[src/rtl/tilt_gesture_debounce.sv]
// Tilt gesture debouncer: a sustained non-neutral tilt code fires one event, the board must
// return to neutral before re-arming, and events queue in a first-word-fall-through FIFO.
module tilt_gesture_debounce #(
    parameter int HOLD_SAMPLES  = 8,
    parameter int REARM_SAMPLES = 4,
    parameter int CNT_W         = 4,
    parameter int FIFO_DEPTH    = 4,
    parameter int PTR_W         = 2
) (
    input  logic             clk,
    input  logic             reset,
    input  logic             tilt_valid,
    input  logic [1:0]       tilt_code,
    input  logic             evt_ready,
    input  logic             clear_overflow,
    output logic             evt_valid,
    output logic [1:0]       evt_code,
    output logic [PTR_W:0]   evt_level,
    output logic             overflow
);

    typedef enum logic [1:0] {
        IDLE    = 2'b00,
        TRACK   = 2'b01,
        LATCHED = 2'b10
    } state_t;

    state_t           state, state_next;
    logic [1:0]       cand, cand_next;
    logic [CNT_W-1:0] cnt, cnt_next, cnt_inc;
    logic [CNT_W-1:0] rcnt, rcnt_next, rcnt_inc;
    logic             fire;

    logic [1:0]       mem [FIFO_DEPTH];
    logic [PTR_W-1:0] wr_ptr, rd_ptr, rd_next, wr_next;
    logic [PTR_W:0]   level_next;
    logic             pop, full, do_push, drop;
    logic [1:0]       head_next;

    assign cnt_inc  = cnt + CNT_W'(1);
    assign rcnt_inc = rcnt + CNT_W'(1);

    // Gesture FSM next-state: only qualified samples advance it.
    always_comb begin
        state_next = state;
        cand_next  = cand;
        cnt_next   = cnt;
        rcnt_next  = rcnt;
        fire       = 1'b0;
        if (tilt_valid) begin
            case (state)
                IDLE: begin
                    if (tilt_code != 2'b00) begin
                        cand_next  = tilt_code;
                        cnt_next   = CNT_W'(1);
                        state_next = TRACK;
                    end else begin
                        state_next = IDLE;
                    end
                end
                TRACK: begin
                    if (tilt_code == cand) begin
                        if (cnt_inc == CNT_W'(HOLD_SAMPLES)) begin
                            fire       = 1'b1;
                            rcnt_next  = CNT_W'(0);
                            state_next = LATCHED;
                        end else begin
                            cnt_next = cnt_inc;
                        end
                    end else if (tilt_code == 2'b00) begin
                        state_next = IDLE;
                    end else begin
                        cand_next = tilt_code;
                        cnt_next  = CNT_W'(1);
                    end
                end
                LATCHED: begin
                    if (tilt_code == 2'b00) begin
                        rcnt_next = rcnt_inc;
                        if (rcnt_inc == CNT_W'(REARM_SAMPLES)) begin
                            state_next = IDLE;
                        end else begin
                            state_next = LATCHED;
                        end
                    end else begin
                        rcnt_next = CNT_W'(0);
                    end
                end
                default: begin
                    state_next = IDLE;
                end
            endcase
        end else begin
            state_next = state;
        end
    end

    // FIFO control; a full FIFO still accepts a push when the head leaves in the same cycle.
    always_comb begin
        pop        = evt_valid & evt_ready;
        full       = (evt_level == (PTR_W+1)'(FIFO_DEPTH));
        do_push    = fire & (~full | pop);
        drop       = fire & full & ~pop;
        level_next = evt_level + (PTR_W+1)'(do_push) - (PTR_W+1)'(pop);
        rd_next    = rd_ptr + PTR_W'(pop);
        wr_next    = wr_ptr + PTR_W'(do_push);
        if (level_next == (PTR_W+1)'(0)) begin
            head_next = 2'b00;
        end else if (do_push && (rd_next == wr_ptr)) begin
            head_next = cand;
        end else begin
            head_next = mem[rd_next];
        end
    end

    // State, counters, pointers and registered outputs.
    always_ff @(posedge clk) begin
        if (reset) begin
            state     <= IDLE;
            cand      <= 2'b00;
            cnt       <= CNT_W'(0);
            rcnt      <= CNT_W'(0);
            wr_ptr    <= PTR_W'(0);
            rd_ptr    <= PTR_W'(0);
            evt_level <= (PTR_W+1)'(0);
            evt_valid <= 1'b0;
            evt_code  <= 2'b00;
            overflow  <= 1'b0;
        end else begin
            state     <= state_next;
            cand      <= cand_next;
            cnt       <= cnt_next;
            rcnt      <= rcnt_next;
            wr_ptr    <= wr_next;
            rd_ptr    <= rd_next;
            evt_level <= level_next;
            evt_valid <= (level_next != (PTR_W+1)'(0));
            evt_code  <= head_next;
            if (drop) begin
                overflow <= 1'b1;
            end else if (clear_overflow) begin
                overflow <= 1'b0;
            end
        end
    end

    // Event storage; contents need no reset because occupancy gates visibility.
    always_ff @(posedge clk) begin
        if (do_push) begin
            mem[wr_ptr] <= cand;
        end
    end

endmodule
[config.mk]
export PLATFORM = asap7
export DESIGN_NAME = tilt_gesture_debounce
export DESIGN_NICKNAME = d
export VERILOG_FILES = /design/src/rtl/tilt_gesture_debounce.sv
export SDC_FILE = /design/constraint.sdc
export NUM_CORES = 1
export LEC_CHECK = 0
export ABC_AREA = 1
export BUFFER_PORTS_ARGS = -buffer_cell BUFx3_ASAP7_75t_R
export CORE_ASPECT_RATIO = 1.4
export CORE_MARGIN = 2
export CORE_UTILIZATION = 45
export CORNER = TC
export CTS_BUF_LIST = BUFx4_ASAP7_75t_R
export DETAILED_ROUTE_END_ITERATION = 16
export SETUP_SLACK_MARGIN = 40.0
export SYNTH_ARGS = -nofsm -noshare
export SYNTH_HDL_FRONTEND = slang
export SYNTH_SLANG_ARGS = --single-unit
[constraint.sdc]
# times in ps, capacitances in fF
create_clock -name clk -period 530 [get_ports clk]
set_input_delay 79.5 -clock clk [delete_from_list [all_inputs] [get_ports clk]]
set_output_delay 79.5 -clock clk [all_outputs]
set_load 5 [all_outputs]
==> results of run 1 <==
==> sequential cells by signal, summed over array words and instances, names as in the netlist <==
register   flops
evt_valid      1
state          2
wr_ptr         2
evt_level      3
cand           2
rd_ptr         2
mem            8
evt_code       2
rcnt           4
cnt            4
overflow       1
==> Yosys cell counts (all sizes together) <==
library cell	n	area, sq um
AND2	3	0.262
AND3	8	0.714
AO21	7	0.627
AO32	1	0.117
AOI21	12	1.40
AOI211	1	0.175
BUF	6	0.889
DFFHQN	31	9.04
FA	1	0.204
INV	38	1.72
NAND2	20	1.92
NAND3	5	1.06
NOR2	34	3.27
NOR3	5	0.802
OA21	13	1.33
OA211	2	0.233
OAI21	9	1.05
OR2	1	0.0875
OR3	5	0.481
OR4	1	0.102
XNOR2	4	0.642
XOR2	9	1.46
==> cell type report <==
cell class / instances / area [sq um]
clock buffers: 5 / 0.510
clock inverters: 3 / 0.190
fillers: 330 / 27.8
inverters: 38 / 1.72
multi-input cells: 141 / 15.9
flip-flops and latches: 31 / 9.04
well taps: 66 / 1.92
repair buffers: 13 / 1.14
==> worst max path at each step <==
stage | startpoint | endpoint | cells past startpoint
6_report | cand[1] | evt_valid | 12
5_1_grt | cand[1] | evt_valid | 12
2_1_floorplan | cand[0] | evt_valid | 13
3_5_place_dp | cand[1] | evt_valid | 12
3_3_place_gp | evt_ready | evt_valid | 12
4_1_cts | cand[1] | evt_valid | 12
==> metrics by stage <==
stage	cells	hold slack, ps	setup slack [ps]
2_1_floorplan	216	59.2	167
3_3_place_gp	289	61.8	141
3_5_place_dp	289	61.5	133
4_1_cts	297	51.3	136
5_1_grt	297	52.1	122
6_report	297	50.9	137
==> cell families (layout without fill, tap and decap cells) <==
| logic type | count (synthesis) | count (layout) | synth area share, % |
|---|---|---|---|
| adders and majority gates | 1 | 1 | 0.740 |
| DFF | 31 | 31 | 32.8 |
| buffers and inverters | 44 | 59 | 9.46 |
| AOI/OAI and AO/OA | 45 | 45 | 17.9 |
| xor gates and xnor gates | 13 | 13 | 7.61 |
| and+or+nand+nor | 82 | 82 | 31.6 |
==> cell usage in the layout, fill, tap and decap left out, types with 4 or more instances in the layout <==
cell type,Yosys,routed
BUFx4,0,5
AND3x1,7,7
NOR2x2,5,5
DFFHQNx1,31,31
AO21x1,6,6
OA21x2,13,13
BUFx3,0,13
OAI21x1,9,9
NOR2x1,29,29
INVx2,4,6
NOR3x1,5,5
AOI21x1,12,12
NAND2x1,17,17
XOR2x2,8,8
XNOR2x2,4,4
INVx1,34,34
==> report_power, final <==
group	leakage (nW)	switching, mW	total, mW	internal (mW)
clock	0.776	0.0247	0.0434	0.0187
combinational	17.1	0.0645	0.110	0.0451
sequential	6.84	0.00840	0.0930	0.0846
==> metal layers <==
| metal | wire length, um | global-route usage (%) | vias to the layer above |
|---|---|---|---|
| M7 | 0 | 0 | - |
| M6 | 0 | 0 | 0 |
| M5 | 11 | 1.44 | 0 |
| M4 | 23 | 1.42 | 11 |
| M3 | 230 | 8.46 | 53 |
| M2 | 147 | 7.40 | 888 |
| M1 | - | - | 701 |
==> flow_summary.yaml, run 1 <==
route:
  final_antenna_net_count: 0
  routed_wirelength_um: 413
  dr.pass1.iters: 2
  vias: 1653
  post_drt_wl_per_cell_um: 1.39
  drt_iter0_markers: 11
  drc_errors: 0
  routed_via_density: 5.57
cts:
  cts-htree-levels: 2
  cts_tree: "done"
  clk-insertion-delay-late_ps: 54
  post_cts.repair.setup_buffers: 0
  ctsResizeCount: 0
  clk_pin_slew_ps: 20
  clock-root-buffer: "BUFx4"
  ctsLongestPathBuffers: 2
  holdBufCountCts: 0
  clock_sinks: 31
  cts_buffers: 5
setup_path:
  r2r_start: "cand[1]"
  cell_with_the_largest_stage_delay_on_the_worst_path: "DFFHQNx1"
  worst_path_arrival_time_ps: 435
  crit_chain: "XOR2x2 > NAND2x2 > NOR2x2 > NAND2x2 > OAI21x1 > OAI21x1 > AND2x2 > INVx1 > FAx1 > INVx1 > AO21x1 > NAND2x1"
  critical_path.n_buffers_inverters: 2
  worstPathRequired_ps: 572
  critical_path.startpoint_type: "flip-flop"
  critPathTopFamily: "flip-flops"
  crit_path_max_incr_delay_ps: 91
  critPathMaxFanout: 8
  worst-r2r-cell-count: 12
  reg2reg_setup_slack_ps: 137
  timing_worst_setup_path_type: "flip-flop to flip-flop"
  regToRegEndpoint: "evt_valid"
  crit_path_end_kind: "flip-flop"
power:
  power_per_cell_area_nw_per_um2: 8080
  post-layout-total-power_mw: 0.246
  peakVddDrop_uv: 1360
  power.leakage_nw: 24.7
floorplan:
  rows: 33
  core_region_area_sq_um: 58.2
  design.portCount: 14
  floorplan.die.width_um: 10.6
  dieArea_sq_um: 141
  start_util_pct: 47.4
  die_h_um: 13.3
flow_run:
  max_capacitance_violation_count: 0
sta:
  timing_max_transition_violations_final: 0
  period_share_pct: 74.1
  finalClockSkew_ps: 3.01
  hold_viol_final: 0
  finalSetupViolCount: 0
  grt_setup_unrepaired: "false"
  timing.slew.headroom_pct: 68.3
  top_achievable_clock_speed_ghz: 2.55
  tns_ps: 0
  min_period_ps: 393
  worst_pin_slew_ps: 102
global_route:
  grt_start_max_net_pins: 12
  global_route.overflow_total: 0
  grt_pass1_wl_um: 720
  via_count_of_the_first_global_routing_pass: 1689
  groute.usage.overall_pct: 3.88
worst_hold_path:
  timing.hold.worst_path_depth: 2
  min-delay-start: "reset"
  min-delay-path-class: "input pin to flip-flop"
  hold_end: "cnt[1]"
logic_synthesis:
  synth.cell_area_sq_um: 27.6
  postSynthAreaPerCell_sq_um: 0.128
  synthesis.instances: 216
  syn-num-nets: 224
  yosysUniqueCellTypes: 33
  yosys_warnings: 1
  synth.yosys.seq_area_share_pct: 32.8
  postSynthRegisterBits: 31
place:
  gp_congestion: 0.559
  placed_instance_area_sq_um: 29.8
  dpl.hpwl_um: 339
  portBuffers: 13
final_layout:
  syn2layout_area_growth_pct: 10.4
  share_of_post_route_cells_with_drive_strength_above_1_pct: 30.7
  post-route-util_pct: 52.3
  nets: 238
  antenna-diode-count: 0
  final_area_sq_um: 30.5
outcome:
  outcome: "complete, no violations"
(Power assumes the default switching activity.)
==> inputs of run 2 (changes only) <==
Settings changed: PLACE_DENSITY set to 0.67.
Clock period 530 ps to 320 ps, I/O delays scaled along.
==> run 2 against run 1 <==
Compared with the run above:
- power rose by 78%
- clock skew grew 0.060 ps
- flip-flop and latch count unchanged
- sequential power rose by 62%
- worst setup slack lost 140 ps
- non-clock buffer count rose by 23
- combinational power rose by 91%
- final cell count is 7.7% higher
- largest cell class unchanged
- largest power group unchanged
==> flow_summary.yaml, run 2 (synthesis gave the netlist of run 1 again) <==
global_route:
  grt_start_max_net_pins: 12
  groute.usage.overall_pct: 4.07
  grt_pass1_wl_um: 742
  via_count_of_the_first_global_routing_pass: 1711
  global_route.overflow_total: 0
setup_path:
  worst-r2r-cell-count: 12
  worstPathRequired_ps: 362
  critical_path.n_buffers_inverters: 2
  r2r_start: "cand[1]"
  worst_path_arrival_time_ps: 360
  crit_path_end_kind: "flip-flop"
  critPathMaxFanout: 4
  critical_path.startpoint_type: "flip-flop"
  regToRegEndpoint: "evt_code[0]"
  crit_path_max_incr_delay_ps: 56
  crit_chain: "XOR2x2 > NAND2x2 > NOR2x2 > NAND2x2 > OAI21x1 > OAI21x1 > AND2x2 > INVx2 > FAx1 > INVx1 > AO21x2 > AOI21x1"
  timing_worst_setup_path_type: "flip-flop to flip-flop"
  reg2reg_setup_slack_ps: 2
  cell_with_the_largest_stage_delay_on_the_worst_path: "DFFHQNx1"
  critPathTopFamily: "compound AO/OA/AOI/OAI gates"
sta:
  timing_max_transition_violations_final: 0
  period_share_pct: 99.4
  worst_pin_slew_ps: 62.2
  finalSetupViolCount: 0
  hold_viol_final: 0
  min_period_ps: 318
  top_achievable_clock_speed_ghz: 3.14
  grt_setup_unrepaired: "true"
  timing.slew.headroom_pct: 80.5
  finalClockSkew_ps: 3.07
final_layout:
  share_of_post_route_cells_with_drive_strength_above_1_pct: 37.8
  multiInputGateArea_sq_um: 16.0
  largest_registers: "mem x8, cnt x4, rcnt x4"
  top_register: "mem"
  nFillCells: 308
  final_cell_mix: "BUFx3, INVx1, DFFHQNx1"
  syn2layout_area_growth_pct: 18.1
  register_area_sq_um: 9.04
  layout_commonest_cell: "BUFx3"
  antenna-diode-count: 0
  largest_register_ffs: 8
  final-instance-count-excl-fill: 320
  nets: 261
route:
  final_antenna_net_count: 0
  vias: 1733
  drt_iter0_markers: 11
  dr.pass1.iters: 2
  post_drt_wl_per_cell_um: 1.33
  routed_wirelength_um: 424
  drc_errors: 0
  routed_via_density: 5.42
power:
  peakVddDrop_uv: 2760
  power_per_cell_area_nw_per_um2: 13400
  power.leakage_nw: 28.5
  post-layout-total-power_mw: 0.438
place:
  portBuffers: 13
  gp_congestion: 0.542
  dpl.hpwl_um: 348
  place_inst: 310
cts:
  clock_sinks: 31
  cts_buffers: 5
  clk-insertion-delay-late_ps: 54
  holdBufCountCts: 0
  clk_pin_slew_ps: 20
  ctsResizeCount: 0
  clock-root-buffer: "BUFx4"
  ctsLongestPathBuffers: 2
  cts-htree-levels: 2
  cts_tree: "done"
floorplan:
  floorplan.die.width_um: 10.6
  rows: 33
  core_region_area_sq_um: 58.2
  start_util_pct: 47.4
  design.portCount: 14
  die_h_um: 13.3
  dieArea_sq_um: 141
flow_run:
  max_capacitance_violation_count: 0
worst_hold_path:
  min-delay-path-class: "input pin to flip-flop"
  min-delay-start: "reset"
  timing.hold.worst_path_depth: 2
  hold_end: "cnt[1]"
outcome:
  outcome: "complete, no violations"
-- run 2: cell count changes in the layout (fill, tap and decap cells not counted), sizes merged --
| cell | delta |
|---|---|
| BUF | +25 |
| INV | -2 |
-- run 2: area by class of cell --
type | instances | area share (%)
clock buffer | 7 | 2.19
inverter | 38 | 5.33
clock inverter | 1 | 0.179
sequential | 31 | 27.8
timing repair buffer | 36 | 9.67
tap | 66 | 5.91
multi-input combinational | 141 | 49.0
-- run 2: worst max-delay path by stage --
stage            startpoint     endpoint  depth (start not counted)
6_report            cand[1]  evt_code[0]                         12
5_1_grt             cand[0]  evt_code[1]                         12
4_1_cts             cand[0]    evt_valid                         12
3_3_place_gp   tilt_code[0]  evt_code[0]                         13
2_1_floorplan       cand[0]  evt_code[0]                         13
3_5_place_dp   tilt_code[1]    evt_valid                         13
-- run 2: layer usage --
| layer | vias up | part of all wire [%] | track usage [%] | routed length [um] |
|---|---|---|---|---|
| M7 | - | 0 | 0 | 0 |
| M1 | 746 | - | - | - |
| M6 | 0 | 0 | 0 | 0 |
| M2 | 919 | 35 | 7.54 | 150 |
| M5 | 0 | 4.5 | 1.89 | 19 |
| M3 | 49 | 55 | 8.86 | 234 |
| M4 | 19 | 4.5 | 1.39 | 19 |
-- run 2: stage by stage --
| stage | area (sq um) | util, % | TNS, ps | setup slack (ps) | hold slack, ps |
|---|---|---|---|---|---|
| 2_1_floorplan | 27.6 | - | -99.1 | -33.1 | 59.2 |
| 5_1_grt | 32.6 | 55.9 | -34.1 | -11.5 | 18.3 |
| 6_report | 32.6 | 55.9 | 0 | 1.91 | 18.5 |
| 3_3_place_gp | 31.6 | 54.3 | -17.5 | -5.90 | 62.3 |
| 3_5_place_dp | 31.6 | 54.3 | -41.4 | -14.6 | 62.2 |
| 4_1_cts | 32.5 | 55.8 | -11.5 | -3.97 | 17.4 |
-- run 2: power breakdown --
group,switching (mW),total (mW),internal [mW]
Combinational,0.114,0.210,0.0952
Clock,0.0377,0.0775,0.0399
Sequential,0.0105,0.151,0.140
-- run 2: what timing repair did --
| action | 4_1_cts | 5_1_grt |
|---|---|---|
| setup buffers | 1 | 1 |
| endpoints found under the setup margin | 8 | 10 |
| pin swaps | 5 | 1 |
-- run 2: worst register-to-register path, stage by stage (launching register included) --
cell and delay, ps:
DFFHQNx1 56, XOR2x2 42, NAND2x2 17, NOR2x2 18
NAND2x2 11, OAI21x1 18, OAI21x1 17, AND2x2 24
INVx2 8, FAx1 36, INVx1 16, AO21x2 31
AOI21x1 13
==> inputs of run 3 (changes only) <==
Settings changed: PLACE_DENSITY 0.67 to 0.7.
==> run 3 against run 2 <==
Compared with the run above:
- routed wire length is 0.47% higher
- global-route usage hardly changed
- combinational power hardly changed
- flip-flop and latch count stayed put
- critical path depth stayed put
- die area stayed put
- via count is 2.8% lower
- clock skew is 0.59 ps higher
- hold slack worse by 1.0 ps
- core utilization is 0.95 points higher
- clock power is 1% higher
- critical endpoint unchanged
- largest power group unchanged
==> flow_summary.yaml, run 3 (synthesis gave the netlist of run 1 again) <==
place:
  place_inst: 310
  dpl.hpwl_um: 347
  portBuffers: 13
  gp_congestion: 0.524
final_layout:
  top_register: "mem"
  layout_commonest_cell: "BUFx3"
  largest_registers: "mem x8, cnt x4, rcnt x4"
  share_of_post_route_cells_with_drive_strength_above_1_pct: 39.7
  final-instance-count-excl-fill: 323
  antenna-diode-count: 0
  syn2layout_area_growth_pct: 20.1
  largest_register_ffs: 8
  final_cell_mix: "BUFx3, INVx1, DFFHQNx1"
  nets: 264
setup_path:
  worstPathRequired_ps: 362
  critPathMaxFanout: 4
  crit_path_end_kind: "flip-flop"
  critical_path.startpoint_type: "flip-flop"
  worst_path_arrival_time_ps: 357
  timing_worst_setup_path_type: "flip-flop to flip-flop"
sta:
  min_period_ps: 315
  tns_ps: 0
  finalClockSkew_ps: 3.66
  top_achievable_clock_speed_ghz: 3.18
  period_share_pct: 98.4
  finalSetupViolCount: 0
  hold_viol_final: 0
  grt_setup_unrepaired: "true"
  timing.slew.headroom_pct: 81.0
  timing_max_transition_violations_final: 0
  worst_pin_slew_ps: 60.8
global_route:
  grt_start_max_net_pins: 12
  grt_pass1_wl_um: 742
  groute.usage.overall_pct: 4.06
  global_route.overflow_total: 0
  via_count_of_the_first_global_routing_pass: 1748
floorplan:
  design.portCount: 14
  rows: 33
  die_h_um: 13.3
  floorplan.die.width_um: 10.6
  core_region_area_sq_um: 58.2
  dieArea_sq_um: 141
  start_util_pct: 47.4
power:
  power.leakage_nw: 29.5
  post-layout-total-power_mw: 0.440
  peakVddDrop_uv: 2790
  power_per_cell_area_nw_per_um2: 13300
worst_hold_path:
  min-delay-path-class: "input pin to flip-flop"
cts:
  holdBufCountCts: 0
  clk_pin_slew_ps: 20
  cts_tree: "done"
  clock_sinks: 31
  clk-insertion-delay-late_ps: 55
  cts_buffers: 5
  clock-root-buffer: "BUFx4"
  cts-htree-levels: 2
  ctsLongestPathBuffers: 2
route:
  drc_errors: 0
  dr.pass1.iters: 2
  routed_wirelength_um: 426
  post_drt_wl_per_cell_um: 1.32
  vias: 1684
  final_antenna_net_count: 0
  routed_via_density: 5.21
  drt_iter0_markers: 22
outcome:
  outcome: "complete, no violations"
flow_run:
  max_capacitance_violation_count: 0
[run 3: cell count changes in the layout (fill, tap and decap cells not counted)]
cell,previous run,this run
INVx1,33,32
OR2x2,1,0
NOR2x2,5,6
NOR2x1,29,28
NAND3x2,2,3
OR2x6,0,1
INVx2,6,7
BUFx3,36,39
NAND3x1,3,2
[run 3: power by group]
group	switching [mW]	internal [mW]
logic	0.115	0.0957
registers	0.0108	0.140
clock network	0.0384	0.0399
[run 3: worst paths after layout]
kind / slack, ps / cells past startpoint / to / from
setup / recovery: 5 / 12 / evt_code[0] / cand[1]
hold / removal: 17 / 2 / cnt[1] / reset
setup reg to reg: 5 / 12 / evt_code[0] / cand[1]
hold reg to reg: 67 / 2 / rcnt[3] / rcnt[3]
[run 3: final cells by class]
cell class	count	area, sq um
sequential	31	9.04
timing repair buffer	39	3.41
clock inverter	1	0.0583
multi-input combinational	141	16.2
clock buffer	7	0.714
inverter	38	1.75
tap	66	1.92
fill	324	25.1
[run 3: through the flow]
stage | hold slack, ps | util, % | area [sq um] | worst slack [ps]
after floorplan | 59.2 | - | 27.6 | -33.1
after global placement | 62.2 | 54.3 | 31.6 | -4.34
after detailed placement | 62.5 | 54.3 | 31.6 | -8.25
after CTS | 17.9 | 56.4 | 32.8 | 4.63
after global routing | 19.0 | 56.9 | 33.1 | -8.19
final | 17.4 | 56.9 | 33.1 | 5.10
[run 3: metal layers]
layer | share of wire (%) | GRT usage [%] | up-vias | wire length, um
M1 | - | - | 751 | -
M2 | 35 | 7.26 | 882 | 150
M3 | 58 | 9.31 | 37 | 245
M4 | 4.5 | 1.53 | 14 | 19
M5 | 2.3 | 1.41 | 0 | 10
M6 | 0 | 0 | 0 | 0
M7 | 0 | 0 | - | 0
[run 3: repair_timing]
| item | in CTS | in global routing |
|---|---|---|
| gates resized for setup | 2 | 2 |
| pin swaps | 5 | 2 |
| setup endpoints to repair | 5 | 16 |
| setup buffers | 4 | 1 |
[run 3: worst max-delay path: stages, from the launching register on]
cell	delay, ps
DFFHQNx1	56
XOR2x2	34
NAND2x2	22
NOR2x2	20
NAND2x2	14
OAI21x1	14
OAI21x1	12
AND2x2	23
INVx2	8
FAx1	21
XOR2x2	34
AO21x2	30
AOI21x1	13
